$ cat config.mk
export PLATFORM = asap7
export DESIGN_NAME = bombe_hit_collector
export DESIGN_NICKNAME = d
export VERILOG_FILES = /design/src/rtl/bombe_hit_collector_pkg.sv /design/src/rtl/bombe_hit_collector_if.sv /design/src/rtl/bombe_hit_fifo.sv /design/src/rtl/bombe_hit_collector.sv
export SDC_FILE = /design/constraint.sdc
export NUM_CORES = 1
export LEC_CHECK = 0
export ABC_AREA = 0
export BUFFER_PORTS_ARGS = -buffer_cell BUFx4_ASAP7_75t_R
export CAP_MARGIN = 20
export CORE_ASPECT_RATIO = 0.7
export CORE_MARGIN = 1
export CORE_UTILIZATION = 65
export CORNER = TC
export CTS_CLUSTER_SIZE = 12
export DETAILED_ROUTE_END_ITERATION = 10
export PLACE_DENSITY = 0.95
export SYNTH_ARGS = -nofsm -noshare
export SYNTH_HDL_FRONTEND = slang
export SYNTH_SLANG_ARGS = --single-unit
export TNS_END_PERCENT = 10
$ cat constraint.sdc
# times in ps, capacitances in fF
create_clock -name clk_in -period 1860 [get_ports clk_in]
set_clock_uncertainty 10 [all_clocks]
set_input_delay 279 -clock clk_in [delete_from_list [all_inputs] [get_ports clk_in]]
set_output_delay 279 -clock clk_in [all_outputs]
set_load 5 [all_outputs]
$ cat src/rtl/bombe_hit_collector_pkg.sv
// rtl/bombe_hit_collector_pkg.sv - shared widths and hit record for the bombe hit collector
package bombe_pkg;

    localparam int ROTOR_SEL_W = 9;
    localparam int ROTOR_POS_W = 15;
    localparam int CHAN_W      = 3;

    // One buffered hit; "initial" is a keyword, so the start positions live in initial_pos.
    typedef struct packed {
        logic [CHAN_W-1:0]      channel;
        logic [ROTOR_SEL_W-1:0] select;
        logic [ROTOR_POS_W-1:0] initial_pos;
    } bombe_hit_t;

endpackage

$ cat src/rtl/bombe_hit_collector_if.sv
// rtl/bombe_hit_collector_if.sv - result stream handshake between the hit FIFO and its consumer
interface bombe_hit_collector_if
    import bombe_pkg::*;
();
    logic       valid;
    logic       ready;
    bombe_hit_t data;

    modport master (output valid, output data, input ready);
    modport slave  (input valid, input data, output ready);
endinterface

$ cat src/rtl/bombe_hit_fifo.sv
// rtl/bombe_hit_fifo.sv - first-word-fall-through result FIFO with occupancy count
module bombe_hit_fifo
    import bombe_pkg::*;
#(
    parameter int DEPTH = 8
) (
    input  logic                     clk_in,
    input  logic                     rst_in,
    input  logic                     clear_in,
    input  logic                     push_in,
    input  bombe_hit_t               push_data_in,
    output logic                     full_out,
    output logic                     empty_out,
    output logic [$clog2(DEPTH):0]   count_out,
    bombe_hit_collector_if.master    res
);
    localparam int AW = $clog2(DEPTH);
    localparam logic [AW:0] FULL_CNT = DEPTH[AW:0];

    bombe_hit_t    mem_q [DEPTH];
    logic [AW-1:0] wr_ptr_q;
    logic [AW-1:0] rd_ptr_q;
    logic [AW:0]   count_q;
    logic [AW:0]   count_d;
    logic          pop;
    logic          push;

    assign empty_out = (count_q == '0);
    assign full_out  = (count_q == FULL_CNT);
    assign count_out = count_q;
    assign res.valid = !empty_out;
    // Head is forced to zero when empty so the data outputs read 0 in reset.
    assign res.data  = empty_out ? '0 : mem_q[rd_ptr_q];

    // A full FIFO still accepts a push in the same cycle as a pop.
    assign pop  = res.valid && res.ready && !clear_in;
    assign push = push_in && !clear_in && (!full_out || pop);

    // Occupancy next state: push and pop together leave it unchanged.
    always_comb begin
        count_d = count_q;
        case ({push, pop})
            2'b10:   count_d = count_q + 1'b1;
            2'b01:   count_d = count_q - 1'b1;
            default: count_d = count_q;
        endcase
    end

    // Storage is not reset; only the pointers and count define validity.
    always_ff @(posedge clk_in) begin
        if (push) begin
            mem_q[wr_ptr_q] <= push_data_in;
        end
    end

    // Pointers wrap naturally at DEPTH; clear flushes everything.
    always_ff @(posedge clk_in or negedge rst_in) begin
        if (!rst_in) begin
            wr_ptr_q <= '0;
            rd_ptr_q <= '0;
            count_q  <= '0;
        end else if (clear_in) begin
            wr_ptr_q <= '0;
            rd_ptr_q <= '0;
            count_q  <= '0;
        end else begin
            if (push) wr_ptr_q <= wr_ptr_q + 1'b1;
            if (pop)  rd_ptr_q <= rd_ptr_q + 1'b1;
            count_q <= count_d;
        end
    end

endmodule

$ cat src/rtl/bombe_hit_collector.sv
// rtl/bombe_hit_collector.sv - gathers per-channel bombe hits into one round-robin result FIFO
module bombe_hit_collector
    import bombe_pkg::*;
#(
    parameter int NUM_CH = 4,
    parameter int DEPTH  = 8,
    parameter int DEDUP  = 1
) (
    input  logic                          clk_in,
    input  logic                          rst_in,
    input  logic                          clear_in,
    input  logic [NUM_CH-1:0]             hit_valid_in,
    input  logic [NUM_CH*ROTOR_SEL_W-1:0] hit_select_in,
    input  logic [NUM_CH*ROTOR_POS_W-1:0] hit_initial_in,
    input  logic                          result_ready_in,
    output logic                          result_valid_out,
    output logic [ROTOR_SEL_W-1:0]        result_select_out,
    output logic [ROTOR_POS_W-1:0]        result_initial_out,
    output logic [CHAN_W-1:0]             result_channel_out,
    output logic [6:0]                    count_out,
    output logic [7:0]                    drop_count_out,
    output logic                          overflow_out
);
    localparam int         CW  = $clog2(DEPTH) + 1;
    localparam logic [3:0] NCH = 4'(NUM_CH);

    bombe_hit_collector_if res_if ();

    logic                   fifo_full;
    logic                   fifo_empty;
    logic [CW-1:0]          fifo_count;
    logic                   push;
    bombe_hit_t             push_data;

    logic [NUM_CH-1:0]      pend_vld_q;
    logic [NUM_CH-1:0]      pend_vld_d;
    logic [NUM_CH-1:0]      load;
    logic [ROTOR_SEL_W-1:0] pend_sel_q  [NUM_CH];
    logic [ROTOR_POS_W-1:0] pend_init_q [NUM_CH];

    logic [CHAN_W-1:0]      rr_q;
    logic                   last_vld_q;
    logic [ROTOR_SEL_W-1:0] last_sel_q;
    logic [ROTOR_POS_W-1:0] last_init_q;
    logic [7:0]             drop_q;
    logic [7:0]             drop_d;
    logic                   ovf_q;
    logic                   ovf_d;

    logic                   can_grant;
    logic                   gnt_vld;
    logic [CHAN_W-1:0]      gnt_idx;
    logic [3:0]             cand;
    logic [ROTOR_SEL_W-1:0] gnt_sel;
    logic [ROTOR_POS_W-1:0] gnt_init;
    logic                   dup;
    logic [3:0]             n_drop;
    logic [8:0]             drop_sum;

    // Granting into a full FIFO is legal only when the head leaves this cycle.
    assign can_grant = !clear_in && (!fifo_full || (res_if.valid && result_ready_in));

    // Round-robin search starting at the channel after the last grant.
    always_comb begin
        gnt_vld = 1'b0;
        gnt_idx = rr_q;
        cand    = '0;
        for (int k = 1; k <= NUM_CH; k++) begin
            cand = {1'b0, rr_q} + 4'(k);
            if (cand >= NCH) cand = cand - NCH;
            for (int c = 0; c < NUM_CH; c++) begin
                if (can_grant && !gnt_vld && (cand == 4'(c)) && pend_vld_q[c]) begin
                    gnt_vld = 1'b1;
                    gnt_idx = CHAN_W'(c);
                end
            end
        end
    end

    // Pending next state, drop accounting and granted-entry selection.
    always_comb begin
        pend_vld_d = pend_vld_q;
        load       = '0;
        n_drop     = '0;
        gnt_sel    = '0;
        gnt_init   = '0;
        for (int c = 0; c < NUM_CH; c++) begin
            if (gnt_vld && (gnt_idx == CHAN_W'(c))) begin
                gnt_sel  = pend_sel_q[c];
                gnt_init = pend_init_q[c];
            end
            if (clear_in) begin
                pend_vld_d[c] = 1'b0;
            end else if (hit_valid_in[c]) begin
                // A hit may refill the slot that is being granted this cycle.
                if (!pend_vld_q[c] || (gnt_vld && (gnt_idx == CHAN_W'(c)))) begin
                    load[c]       = 1'b1;
                    pend_vld_d[c] = 1'b1;
                end else begin
                    n_drop = n_drop + 4'd1;
                end
            end else if (gnt_vld && (gnt_idx == CHAN_W'(c))) begin
                pend_vld_d[c] = 1'b0;
            end
        end
        drop_sum = {1'b0, drop_q} + {5'b0, n_drop};
        drop_d   = drop_sum[8] ? 8'hFF : drop_sum[7:0];
        ovf_d    = ovf_q || (n_drop != 4'd0);
    end

    // A repeat of the last written hit is retired without a FIFO write.
    assign dup       = (DEDUP != 0) && last_vld_q && (gnt_sel == last_sel_q) && (gnt_init == last_init_q);
    assign push      = gnt_vld && !dup;
    assign push_data = '{channel: gnt_idx, select: gnt_sel, initial_pos: gnt_init};

    // Pending payloads need no reset; the valid flags gate them.
    always_ff @(posedge clk_in) begin
        for (int c = 0; c < NUM_CH; c++) begin
            if (load[c]) begin
                pend_sel_q[c]  <= hit_select_in[c*ROTOR_SEL_W +: ROTOR_SEL_W];
                pend_init_q[c] <= hit_initial_in[c*ROTOR_POS_W +: ROTOR_POS_W];
            end
        end
    end

    // Control state: pending flags, arbiter pointer, dedup memory and drop counters.
    always_ff @(posedge clk_in or negedge rst_in) begin
        if (!rst_in) begin
            pend_vld_q  <= '0;
            rr_q        <= '0;
            last_vld_q  <= 1'b0;
            last_sel_q  <= '0;
            last_init_q <= '0;
            drop_q      <= '0;
            ovf_q       <= 1'b0;
        end else begin
            pend_vld_q <= pend_vld_d;
            if (clear_in) begin
                last_vld_q <= 1'b0;
                drop_q     <= '0;
                ovf_q      <= 1'b0;
            end else begin
                drop_q <= drop_d;
                ovf_q  <= ovf_d;
                if (gnt_vld) rr_q <= gnt_idx;
                if (push) begin
                    last_vld_q  <= 1'b1;
                    last_sel_q  <= gnt_sel;
                    last_init_q <= gnt_init;
                end
            end
        end
    end

    bombe_hit_fifo #(
        .DEPTH (DEPTH)
    ) u_fifo (
        .clk_in       (clk_in),
        .rst_in       (rst_in),
        .clear_in     (clear_in),
        .push_in      (push),
        .push_data_in (push_data),
        .full_out     (fifo_full),
        .empty_out    (fifo_empty),
        .count_out    (fifo_count),
        .res          (res_if)
    );

    assign res_if.ready       = result_ready_in;
    assign result_valid_out   = !fifo_empty;
    assign result_select_out  = res_if.data.select;
    assign result_initial_out = res_if.data.initial_pos;
    assign result_channel_out = res_if.data.channel;
    assign count_out          = 7'(fifo_count);
    assign drop_count_out     = drop_q;
    assign overflow_out       = ovf_q;

endmodule
# --- Word-level counts from Yosys, hierarchy flattened ---
# Memories as Yosys holds them, arrays and structs flattened.
# Index checks and enable logic that the tools add are counted.
word_totals:
  ff_bits: 51
  output_inout_bits: 44
  mem_bits_rw: 312
  n_memories: 3
  inputBits: 104
classes:
  n_eq_ne: 24
  n_reduce_logical: 110
  n_lt_le_gt_ge: 4
  bitwise: 1
  addsub: 16
  muxes: 106
mem_list:
  columns: ["memory", "depth", "word_bits", "rd", "rd_clocked_by_memory_dff", "write_ports", "line", "text"]
  rows:
  - ["u_fifo.mem_q", 8, 27, 1, 0, 1, "bombe_hit_fifo.sv:20", "bombe_hit_t mem_q [DEPTH];"]
  - ["pend_init_q", 4, 15, 4, 0, 4, "bombe_hit_collector.sv:39", "logic [ROTOR_POS_W-1:0] pend_init_q [NUM_CH];"]
  - ["pend_sel_q", 4, 9, 4, 0, 4, "bombe_hit_collector.sv:38", "logic [ROTOR_SEL_W-1:0] pend_sel_q [NUM_CH];"]
ops:
  columns: ["operator", "n"]
  rows:
  - ["$mux 1", 60]
  - ["$mux 15", 4]
  - ["$mux 3", 20]
  - ["$logic_and 1x1->1", 59]
  - ["$mux 4", 14]
  - ["$mux 9", 4]
  - ["$eq 4x2->1 const B", 8]
  - ["$mux 27", 1]
  - ["$logic_not 1->1", 23]
  - ["$logic_not 4->1", 5]
  - ["$add 4x1->4 const B", 4]
  - ["$eq 4x1->1 const B", 4]
  - ["$ge 4x3->1 const B", 4]
  - ["$mux 8", 2]
  - ["$sub 4x3->4 const B", 4]
  - ["$eq 15x15->1", 1]
  - ["$reduce_bool 3->1", 5]
  - ["$ne 3x2->1 const B", 4]
  - ["$reduce_and 2->1", 6]
  - ["$add 8x4->9", 1]
  - ["$eq 9x9->1", 1]
  - ["$add 3x2->4 const B", 2]
  - ["$pmux 4 s2", 1]
  - ["$logic_or 1x1->1", 7]
  - ["13 further kinds", 17]

# --- Depth between registers and ports, before layout ---
# Gate-level depths: netlist (run 1).
logic_depth:
  word_depth: 104
  depth_mapped: 27

# --- By module ---
# Synthesis (run 1) repeated with hierarchy kept, for this count alone.
unflattened:
  hier_cells: 2178
  area_unflattened_um2: 278.128
modules_own_cells:
  columns: ["module", "instances", "area_per_inst_um2", "cells_each"]
  rows:
  - ["bombe_hit_fifo", 1, 157.756, 1266]
  - ["bombe_hit_collector", 1, 120.372, 912]

# --- Least setup slack after synthesis (run 1) ---
# Ideal clock, no wire load.
synth_path:
  path_type: "input-to-reg"
  start: "in result_ready_in"
  end: "reg u_fifo.count_q[2], in the netlist u_fifo.count_out[2]"
  n_path_buf: 6
  t_required_ps: 1827.1
  path_stages: 26
  t_arrival_ps: 1030.1
  path_slack_ps: 797.0
  path_cell_list: "NOR2x1 > AOI21x1 > OA211x2 > BUFx3 > OR3x1 > BUFx6f > OA211x2 > BUFx3 > BUFx4f > AND4x1 > OR4x1 > AO22x1 > AO221x1 > OR4x1 > OR3x1 > BUFx6f > NAND2x2 > BUFx3 > NAND2x1 > FAx1 > AND3x1 > AO22x1 > AO21x1 > OR3x1 > XNOR2x2 > NOR2x1"
synth_via:
  elab_chain_cells: 97
  word_cells_on_any_way: 128
  cone_classes: "eq/ne: 7; mux: 42; reduce/logical: 79"
synth_lines:
  columns: ["item", "line", "text"]
  rows:
  - ["start, declared", "bombe_hit_collector.sv:15", "input logic result_ready_in,"]
  - ["$logic_and 1x1->1 *", "bombe_hit_fifo.sv:36, bombe_hit_collector.sv:61", null]
  - ["$logic_or 1x1->1", "bombe_hit_collector.sv:61", "assign can_grant = !clear_in && (!fifo_full || (res_if.valid && result_ready_in));"]
  - ["$logic_and 1x1->1", "bombe_hit_collector.sv:61", null]
  - ["$logic_and 1x1->1 (2 in a row)", "bombe_hit_collector.sv:72", "if (can_grant && !gnt_vld && (cand == 4'(c)) && pend_vld_q[c]) begin"]
  - ["$mux 1", "bombe_hit_collector.sv:72", null]
  - ["$logic_not 1->1", "bombe_hit_collector.sv:72", null]
  - ["$logic_and 1x1->1 (3 in a row)", "bombe_hit_collector.sv:72", null]
  - ["$mux 1", "bombe_hit_collector.sv:72", null]
  - ["(+76 left out)", null, null]
  - ["$eq 9x9->1", "bombe_hit_collector.sv:112", "assign dup = (DEDUP != 0) && last_vld_q && (gnt_sel == last_sel_q) && (gnt_init == last_init_q);"]
  - ["$logic_and 1x1->1 (2 in a row)", "bombe_hit_collector.sv:112", null]
  - ["$logic_not 1->1", "bombe_hit_collector.sv:113", "assign push = gnt_vld && !dup;"]
  - ["$logic_and 1x1->1", "bombe_hit_collector.sv:113", null]
  - ["$logic_and 1x1->1 (2 in a row)", "bombe_hit_fifo.sv:37", "assign push = push_in && !clear_in && (!full_out || pop);"]
  - ["$eq 2x1->1 / $eq 2x2->1 (equally long branches)", "bombe_hit_fifo.sv:42", "case ({push, pop})"]
  - ["$pmux 4 s2", "bombe_hit_fifo.sv:42", null]
  - ["$mux 4", "bombe_hit_fifo.sv:62", "end else if (clear_in) begin"]
  - ["end signal, assigned", "bombe_hit_fifo.sv:69", "count_q <= count_d;"]
  - ["end, declared", "bombe_hit_fifo.sv:23", "logic [AW:0] count_q;"]
# Mark *: on every way between the ends. The rest lies on a longest branch, timed or not.
# A chain may end at the register's enable or synchronous reset.

# --- Worst setup path in the final report (run 1) ---
layout_path:
  start: "in clear_in"
  end: "reg u_fifo.count_q[2], in the netlist u_fifo.count_out[2]"
layout_via:
  elab_chain_cells: 96
  word_cells_on_any_way: 127
  cone_classes: "eq/ne: 7; mux: 42; reduce/logical: 78"
layout_lines:
  columns: ["item", "line", "text"]
  rows:
  - ["start, declared", "bombe_hit_collector.sv:11", "input logic clear_in,"]
  - ["$logic_not 1->1", "bombe_hit_fifo.sv:36, bombe_hit_fifo.sv:37, bombe_hit_collector.sv:61", null]
  - ["$logic_and 1x1->1", "bombe_hit_collector.sv:61", null]
  - ["$logic_and 1x1->1 (2 in a row)", "bombe_hit_collector.sv:72", null]
  - ["$mux 1", "bombe_hit_collector.sv:72", null]
  - ["$logic_not 1->1", "bombe_hit_collector.sv:72", null]
  - ["$logic_and 1x1->1 (3 in a row)", "bombe_hit_collector.sv:72", null]
  - ["$mux 1", "bombe_hit_collector.sv:72", null]
  - ["$logic_not 1->1", "bombe_hit_collector.sv:72", null]
  - ["(+75 left out)", null, null]
  - ["$eq 9x9->1", "bombe_hit_collector.sv:112", null]
  - ["$logic_and 1x1->1 (2 in a row)", "bombe_hit_collector.sv:112", null]
  - ["$logic_not 1->1", "bombe_hit_collector.sv:113", null]
  - ["$logic_and 1x1->1", "bombe_hit_collector.sv:113", null]
  - ["$logic_and 1x1->1 (2 in a row)", "bombe_hit_fifo.sv:37", null]
  - ["$eq 2x1->1 / $eq 2x2->1 (equally long branches)", "bombe_hit_fifo.sv:42", null]
  - ["$pmux 4 s2", "bombe_hit_fifo.sv:42", null]
  - ["$mux 4", "bombe_hit_fifo.sv:62", null]
# Several ways; a longest one is shown, not always the timed one.

==> impl_metrics.toml, run 1 <==
[outcome]
status = "finished clean"

[clock_tree]
insertion_delay_ps = 92
cts_inserted_buffers = 36
root_buffer = "BUFx8"
ctsResizeCount = 0
htree_levels = 2
cts.sinks = 363
clockBufferDepth = 3
cts_tree = "done"
cts_hold_buf = 0
path_clk_slew_ps = 12
cts_setup_buffers = 0

[hold_path]
hold_class = "reg2reg"
hold_path_depth = 1
holdPathEnd = "u_fifo.mem_q[7][17]"
hp-start = "u_fifo.mem_q[7][17]"

[yosys]
syn_inst = 2129
netlist_area_um2 = 273.2
ys_types = 50
yosysSeqAreaShare = 0.4038
synth_ff_type = "DFFHQNx1"
ys_seq_elements = 363
yosysTopAreaCellShare = 0.3331
ys_async_sr_fraction = 0.1405
ys_warn_count = 1
ys_top_cells_by_area = "DFFHQNx1 (33%), NAND2x1 (8.6%), OA21x2 (7.2%)"
synth.largest_area_cell = "DFFHQNx1"
avgSynthCellArea_um2 = 0.1283

[route]
m2Wirelength_mm = 1.926
vias = 20091
route.m3.wl_mm = 2.900
wl_per_cell_um = 2.632
drtIter0Drc = 775
routed_wl_mm = 6.138
dr.pass1.iters = 4
final_antenna_net_count = 0
wl_m4_mm = 1.094
viasPerCell = 8.615
drc = 0

[final_layout]
fin_util = 0.7048
syn2layout_area_growth_pct = 7.361
diodes = 0
final_area_um2 = 293.3
mostFrequentLayoutCells = "DFFHQNx1 (312), NAND2x1 (269), INVx1 (193), OA21x2 (193), AO21x1 (183)"
nets = 2300
final_common_cell = "DFFHQNx1"
drive_gt1_frac = 0.2965

[grt]
grtUsageTotal = 0.1437
grt_pass1_vias = 18201
grt_max_degree = 107
grt_pass1_wl_mm = 9.499
globalRouteOverflowTotal = 0

[critical_path]
critical_path_required_ps = 1916
crit_path_start_kind = "input pin"
cpPeakStageDelay_ps = 101
cp.arrival_ps = 1417
path_class = "in2reg"
worstPathCellList = "BUFx4 > INVx1 > AND3x1 > NAND3x1 > OR4x1 > AOI22x1 > BUFx3 > INVx2 > OA211x2 > OR4x1 > XNOR2x2 > OR5x1 > OR4x1 > OR3x1 > NAND2x2 > NAND2x1 > FAx1 > AND3x1 > AO22x1 > AO21x1 > OR3x1 > XNOR2x2 > NOR2x1"
r2r_cells = 22
crit_top_cell = "OR4x1"
r2r_start = "u_fifo.count_out[0]"
cpMaxStageDelayCell = "INVx2"
crit_path_end_kind = "flip-flop"
reg2reg_slack_ps = 657
crit_fanout = 55
r2r_end = "u_fifo.count_out[2]"

[place]
io_buffers = 144
gp_congestion = 0.6477
place_hpwl_mm = 4.130
post_dp_cell_area_um2 = 280.3

[floorplan]
dieArea_um2 = 507.5
pin_count = 148
core_area_um2 = 416.1
die_w_um = 26.50
die_h_um = 19.15
start_util = 0.6565
rows = 63

[power]
power_w = 0.001350
ir_drop_mv = 2.094
p_leak_nw = 259.6
p_per_area_mw_per_mm2 = 4603

[flow_run]
max_cap_viol_count = 0

[sta]
timing.fmax_ghz = 0.7349
drv_slew = 0
fin_setup_tns_ps = 0
maxSlewHeadroom = 0.1125
max_slew.worst_pin.slew_ps = 284.0
rsz0062_at_grt = "false"
fin_crit_ps = 1361
whs_ps = 42.85
hold_viol_final = 0
period_share = 0.7316
setup_viol = 0
Yosys cell counts, drive strengths merged (3+ instances only):
cell         n
DFFHQN     312
NAND2      270
INV        194
OA21       193
BUF        185
AO21       183
OA211      142
NOR2       132
OR3        106
AOI21       68
AND4        57
DFFASRHQN   51
AND2        43
AND3        33
OR4         20
OR2         19
AND5        16
XNOR2       14
OR5         12
OA31        10
OAI21       10
AO221        9
NOR3         8
NAND3        7
AO211        5
AO32         5
AO33         4
AO31         3
XOR2         3
cells by family (layout without fill, tap and decap cells):
group	Yosys count	count (layout)	synth area share
AO/OA/AOI/OAI	641	641	0.2538
XOR/XNOR	17	17	0.01009
adder cells (fa/ha/maj)	4	4	0.002455
buffers and inverters	379	404	0.08594
flip-flops	363	363	0.4038
other	2	54	0.0003203
AND/OR/NAND/NOR	723	723	0.2436
registers in the layout (all words and copies together), names as in the netlist:
signal / count
u_fifo.mem_q: 216
pend_init_q: 60
pend_sel_q: 36
last_init_q: 15
last_sel_q: 9
drop_count_out: 8
pend_vld_q: 4
u_fifo.count_out: 4
rr_q: 3
u_fifo.rd_ptr_q: 3
u_fifo.wr_ptr_q: 3
last_vld_q: 1
overflow_out: 1
report_power, final:
group,switching [W],leakage (nW),internal (W)
registers,0.0000722,78.0,0.000387
logic,0.000359,162,0.000304
clock network,0.0000910,19.2,0.000136
total,0.000522,260,0.000827
final cells by class:
type                            count  area (um2)
Fill cell                        1728       122.8
Tie cell                           54       2.362
Inverter                          194       8.500
Clock buffer                       48       12.19
Clock inverter                      2      0.7290
Sequential cell                   363       110.3
Timing Repair Buffer              160       16.21
Tap cell                          126       3.674
Multi-Input combinational cell   1385       139.3
worst max path at each step:
| stage | slack [ps] | startpoint | end | cells after the start |
|---|---|---|---|---|
| finish | 499 | clear_in | u_fifo.count_out[2] | 23 |
| global route | 488 | clear_in | u_fifo.count_out[2] | 23 |
| CTS | 548 | clear_in | u_fifo.count_out[2] | 23 |
| detailed placement | 460 | clear_in | u_fifo.count_out[2] | 23 |
| global placement | 482 | clear_in | u_fifo.count_out[2] | 23 |
| floorplan | 797 | result_ready_in | u_fifo.count_out[2] | 26 |
metrics by stage:
| step | setup WS (ps) | std cells |
|---|---|---|
| 6_report | 499.2 | 2332 |
| 5_1_grt | 487.6 | 2332 |
| 4_1_cts | 548.4 | 2332 |
| 3_5_place_dp | 459.8 | 2282 |
| 3_3_place_gp | 481.5 | 2282 |
| 2_1_floorplan | 797.0 | 2181 |
worst max-delay path, delay by kind of cell:
kind / cells / cell delay, ps
XOR/XNOR: 2 / 73
buffers and inverters: 4 / 290
AO/OA/AOI/OAI: 4 / 140
AND/OR/NAND/NOR: 12 / 538
adder cells (fa/ha/maj): 1 / 40
layer usage:
| metal | global-route usage | vias up | share of wire |
|---|---|---|---|
| M7 | 0.0002240 | - | 0 |
| M5 | 0.03213 | 8 | 0.035 |
| M3 | 0.2831 | 2020 | 0.47 |
| M1 | - | 7333 | - |
| M6 | 0.0002443 | 2 | 0.00033 |
| M2 | 0.3361 | 10484 | 0.31 |
| M4 | 0.05163 | 244 | 0.18 |
(Power assumes the default switching activity.)
==> inputs of run 2 (changes only) <==
--- a/config.mk
+++ b/config.mk
@@ -5,16 +5,16 @@
 export SDC_FILE = /design/constraint.sdc
 export NUM_CORES = 1
 export LEC_CHECK = 0
-export ABC_AREA = 0
+export ABC_AREA = 1
 export BUFFER_PORTS_ARGS = -buffer_cell BUFx4_ASAP7_75t_R
 export CAP_MARGIN = 20
 export CORE_ASPECT_RATIO = 0.7
 export CORE_MARGIN = 1
-export CORE_UTILIZATION = 65
+export CORE_UTILIZATION = 61
 export CORNER = TC
 export CTS_CLUSTER_SIZE = 12
 export DETAILED_ROUTE_END_ITERATION = 10
-export PLACE_DENSITY = 0.95
+export PLACE_DENSITY = 0.91
 export SYNTH_ARGS = -nofsm -noshare
 export SYNTH_HDL_FRONTEND = slang
 export SYNTH_SLANG_ARGS = --single-unit
==> constraint.sdc (replaced) <==
# times in ps, capacitances in fF
create_clock -name clk_in -period 1378 [get_ports clk_in]
set_clock_uncertainty 10 [all_clocks]
set_input_delay 206.7 -clock clk_in [delete_from_list [all_inputs] [get_ports clk_in]]
set_output_delay 206.7 -clock clk_in [all_outputs]
set_load 5 [all_outputs]
==> impl_metrics.toml, run 2 <==
[floorplan]
core_area_um2 = 429.2
die_h_um = 19.41
die_w_um = 26.87
rows = 64
start_util = 0.6155
dieArea_um2 = 521.6
pin_count = 148

[power]
seq_power_share = 0.348
power.share.clock = 0.171
p_per_area_mw_per_mm2 = 6093
power_switching_w = 0.0006816
switching_share = 0.3951
power_frac_comb = 0.481
ir_drop_mv = 1.949
p_leak_nw = 240.3
p_int_w = 0.001043

[final_layout]
syn2layout_area_growth_pct = 7.163
fin_util = 0.6596
diodes = 0
finalNonFillerCells = 2216
top_register = "u_fifo.mem_q"
n_fill_cell = 1923
nets = 2186
largest_reg_flops = 216
final_area_um2 = 283.1
reg_top3 = "u_fifo.mem_q (216), pend_init_q (60), pend_sel_q (36)"
drive_gt1_frac = 0.2534
mostFrequentLayoutCells = "NOR2x1 (342), DFFHQNx1 (312), AO21x1 (280)"
final_common_cell = "NOR2x1"

[critical_path]
r2r_end = "u_fifo.mem_q[6][16]"
r2r_start = "u_fifo.count_out[1]"
r2r_cells = 23
cp.arrival_ps = 1211
crit_path_end_kind = "flip-flop"
reg2reg_slack_ps = 309
crit_fanout = 53
critical_path_required_ps = 1444
path_class = "in2reg"
crit_path_start_kind = "input pin"

[sta]
drv_slew = 0
fin_crit_ps = 1145
fin_setup_tns_ps = 0
timing.fmax_ghz = 0.8733
max_slew.worst_pin.slew_ps = 264.8
fin_ws_ps = 232.9
hold_viol_final = 0
maxSlewHeadroom = 0.1726
rsz0062_at_grt = "false"
setup_viol = 0
period_share = 0.8310

[route]
dr.pass1.iters = 4
routed_wl_mm = 5.333
wl_per_cell_um = 2.407
viasPerCell = 7.855
drtIter0Drc = 398
final_antenna_net_count = 0
drc = 0
vias = 17407

[yosys]
ys_warn_count = 1
yosysTopAreaCellShare = 0.3444
synth.largest_area_cell = "DFFHQNx1"
avgSynthCellArea_um2 = 0.1347
yosysSeqAreaShare = 0.4175
ys_types = 39
ys_seq_elements = 363
ys_top_cells_by_area = "DFFHQNx1 (34%), NOR2x1 (11%), AO21x1 (9.3%)"
netlist_area_um2 = 264.2
ys_async_sr_fraction = 0.1405
syn_inst = 1962
synth_most_common_cell = "NOR2x1"
synth_ff_type = "DFFHQNx1"
synth_top_cells_by_count = "NOR2x1 (342), DFFHQNx1 (312), AO21x1 (280)"

[grt]
globalRouteOverflowTotal = 0
grt_max_degree = 78
grt_pass1_wl_mm = 8.393
grtUsageTotal = 0.1218
grt_pass1_vias = 16324

[clock_tree]
ctsResizeCount = 0
insertion_delay_ps = 89
root_buffer = "BUFx8"
cts_hold_buf = 0
cts_tree = "done"
htree_levels = 2
cts.sinks = 363
cts_setup_buffers = 0
clockBufferDepth = 3
cts_inserted_buffers = 36
path_clk_slew_ps = 12

[place]
pre_cts_slack_ps = 182.4
gp_congestion = 0.5606
post_dp_cell_area_um2 = 271.0
io_buffers = 144
placed_cells = 2170
place_hpwl_mm = 3.511

[outcome]
status = "finished clean"

[flow_run]
max_cap_viol_count = 0

[hold_path]
hold_class = "reg2reg"
holdPathEnd = "u_fifo.mem_q[3][26]"
hp-start = "u_fifo.mem_q[3][26]"
hold_path_depth = 1
## run 2: changes by cell type after synthesis, sizes merged, moves of 25 or more
cell	change
AND2	-26
AND4	-57
AO21	+237
AOI21	-37
AOI22	+40
AOI221	+25
BUF	-49
NAND2	-150
NOR2	+217
OA21	-103
OA211	-118
OR3	-76
## run 2: power groups by stage
stage               registers, W  clock network, W  logic [W]
global route            0.000607          0.000305   0.000863
floorplan               0.000598                 0   0.000744
CTS                     0.000601          0.000295   0.000826
detailed placement      0.000607                 0   0.000822
global placement        0.000605                 0   0.000810
finish                  0.000601          0.000295   0.000829
## run 2: per-stage QoR
step | power (W) | hold WS (ps)
after floorplan | 0.001342 | 41.54
after global placement | 0.001415 | 44.27
after detailed placement | 0.001430 | 44.28
after CTS | 0.001722 | 44.97
after global routing | 0.001776 | 45.32
final | 0.001725 | 44.85
## run 2: how the worst max path moves through the flow
stage / startpoint / endpoint / slack, ps
6_report: clear_in / u_fifo.mem_q[6][16] / 233
3_5_place_dp: clear_in / u_fifo.mem_q[3][9] / 182
4_1_cts: clear_in / u_fifo.mem_q[5][6] / 265
5_1_grt: clear_in / u_fifo.mem_q[6][16] / 201
3_3_place_gp: clear_in / u_fifo.mem_q[3][13] / 200
2_1_floorplan: clear_in / u_fifo.count_out[2] / 510
## run 2: area by class of cell
type	instances	area, um2	share of cell area
clock buffer	45	11.72	0.04140
clock inverter	1	0.3499	0.001236
inverter	173	7.640	0.02699
multi-input combinational	1288	130.4	0.4607
sequential	363	110.3	0.3896
tap	128	3.732	0.01318
tie	54	2.362	0.008343
timing repair buffer	164	16.56	0.05850
## run 2: cell families (layout without fill, tap and decap cells)
kind of cell | after synthesis | after routing | share of synthesized area
AOI/OAI and AO/OA | 664 | 664 | 0.2630
xor gates and xnor gates | 24 | 24 | 0.01457
adders and majority gates | 2 | 2 | 0.001545
buffers and inverters | 309 | 383 | 0.08841
DFF | 363 | 363 | 0.4175
other | 2 | 54 | 0.0003311
and+or+nand+nor | 598 | 598 | 0.2146
## run 2: critical path, cell delays in order
cell,delay [ps]
BUFx4,40
INVx4,35
OAI21x1,60
NOR2x1,46
AOI21x1,27
NAND2x1,28
NOR2x1,20
NAND2x1,21
NAND2x1,15
NAND2x1,23
NAND3x1,33
NOR2x1,126
AOI22x1,30
NAND2x1,55
XOR2x2,40
NAND2x1,17
NOR2x1,21
NAND2x1,19
NOR2x1,14
AOI21x1,15
BUFx3,77
AND3x1,48
BUFx3,79
NOR2x1,31
AO21x2,31
## run 2: layer usage
metal / part of all wire / vias to the layer above / wire (um) / track usage
M1: - / 6660 / - / -
M2: 0.37 / 9358 / 1954 / 0.3010
M3: 0.47 / 1225 / 2505 / 0.2392
M4: 0.14 / 158 / 739 / 0.03312
M5: 0.024 / 4 / 128 / 0.02008
M6: 0.00075 / 2 / 4 / 0.0009606
M7: 0 / - / 0 / 0
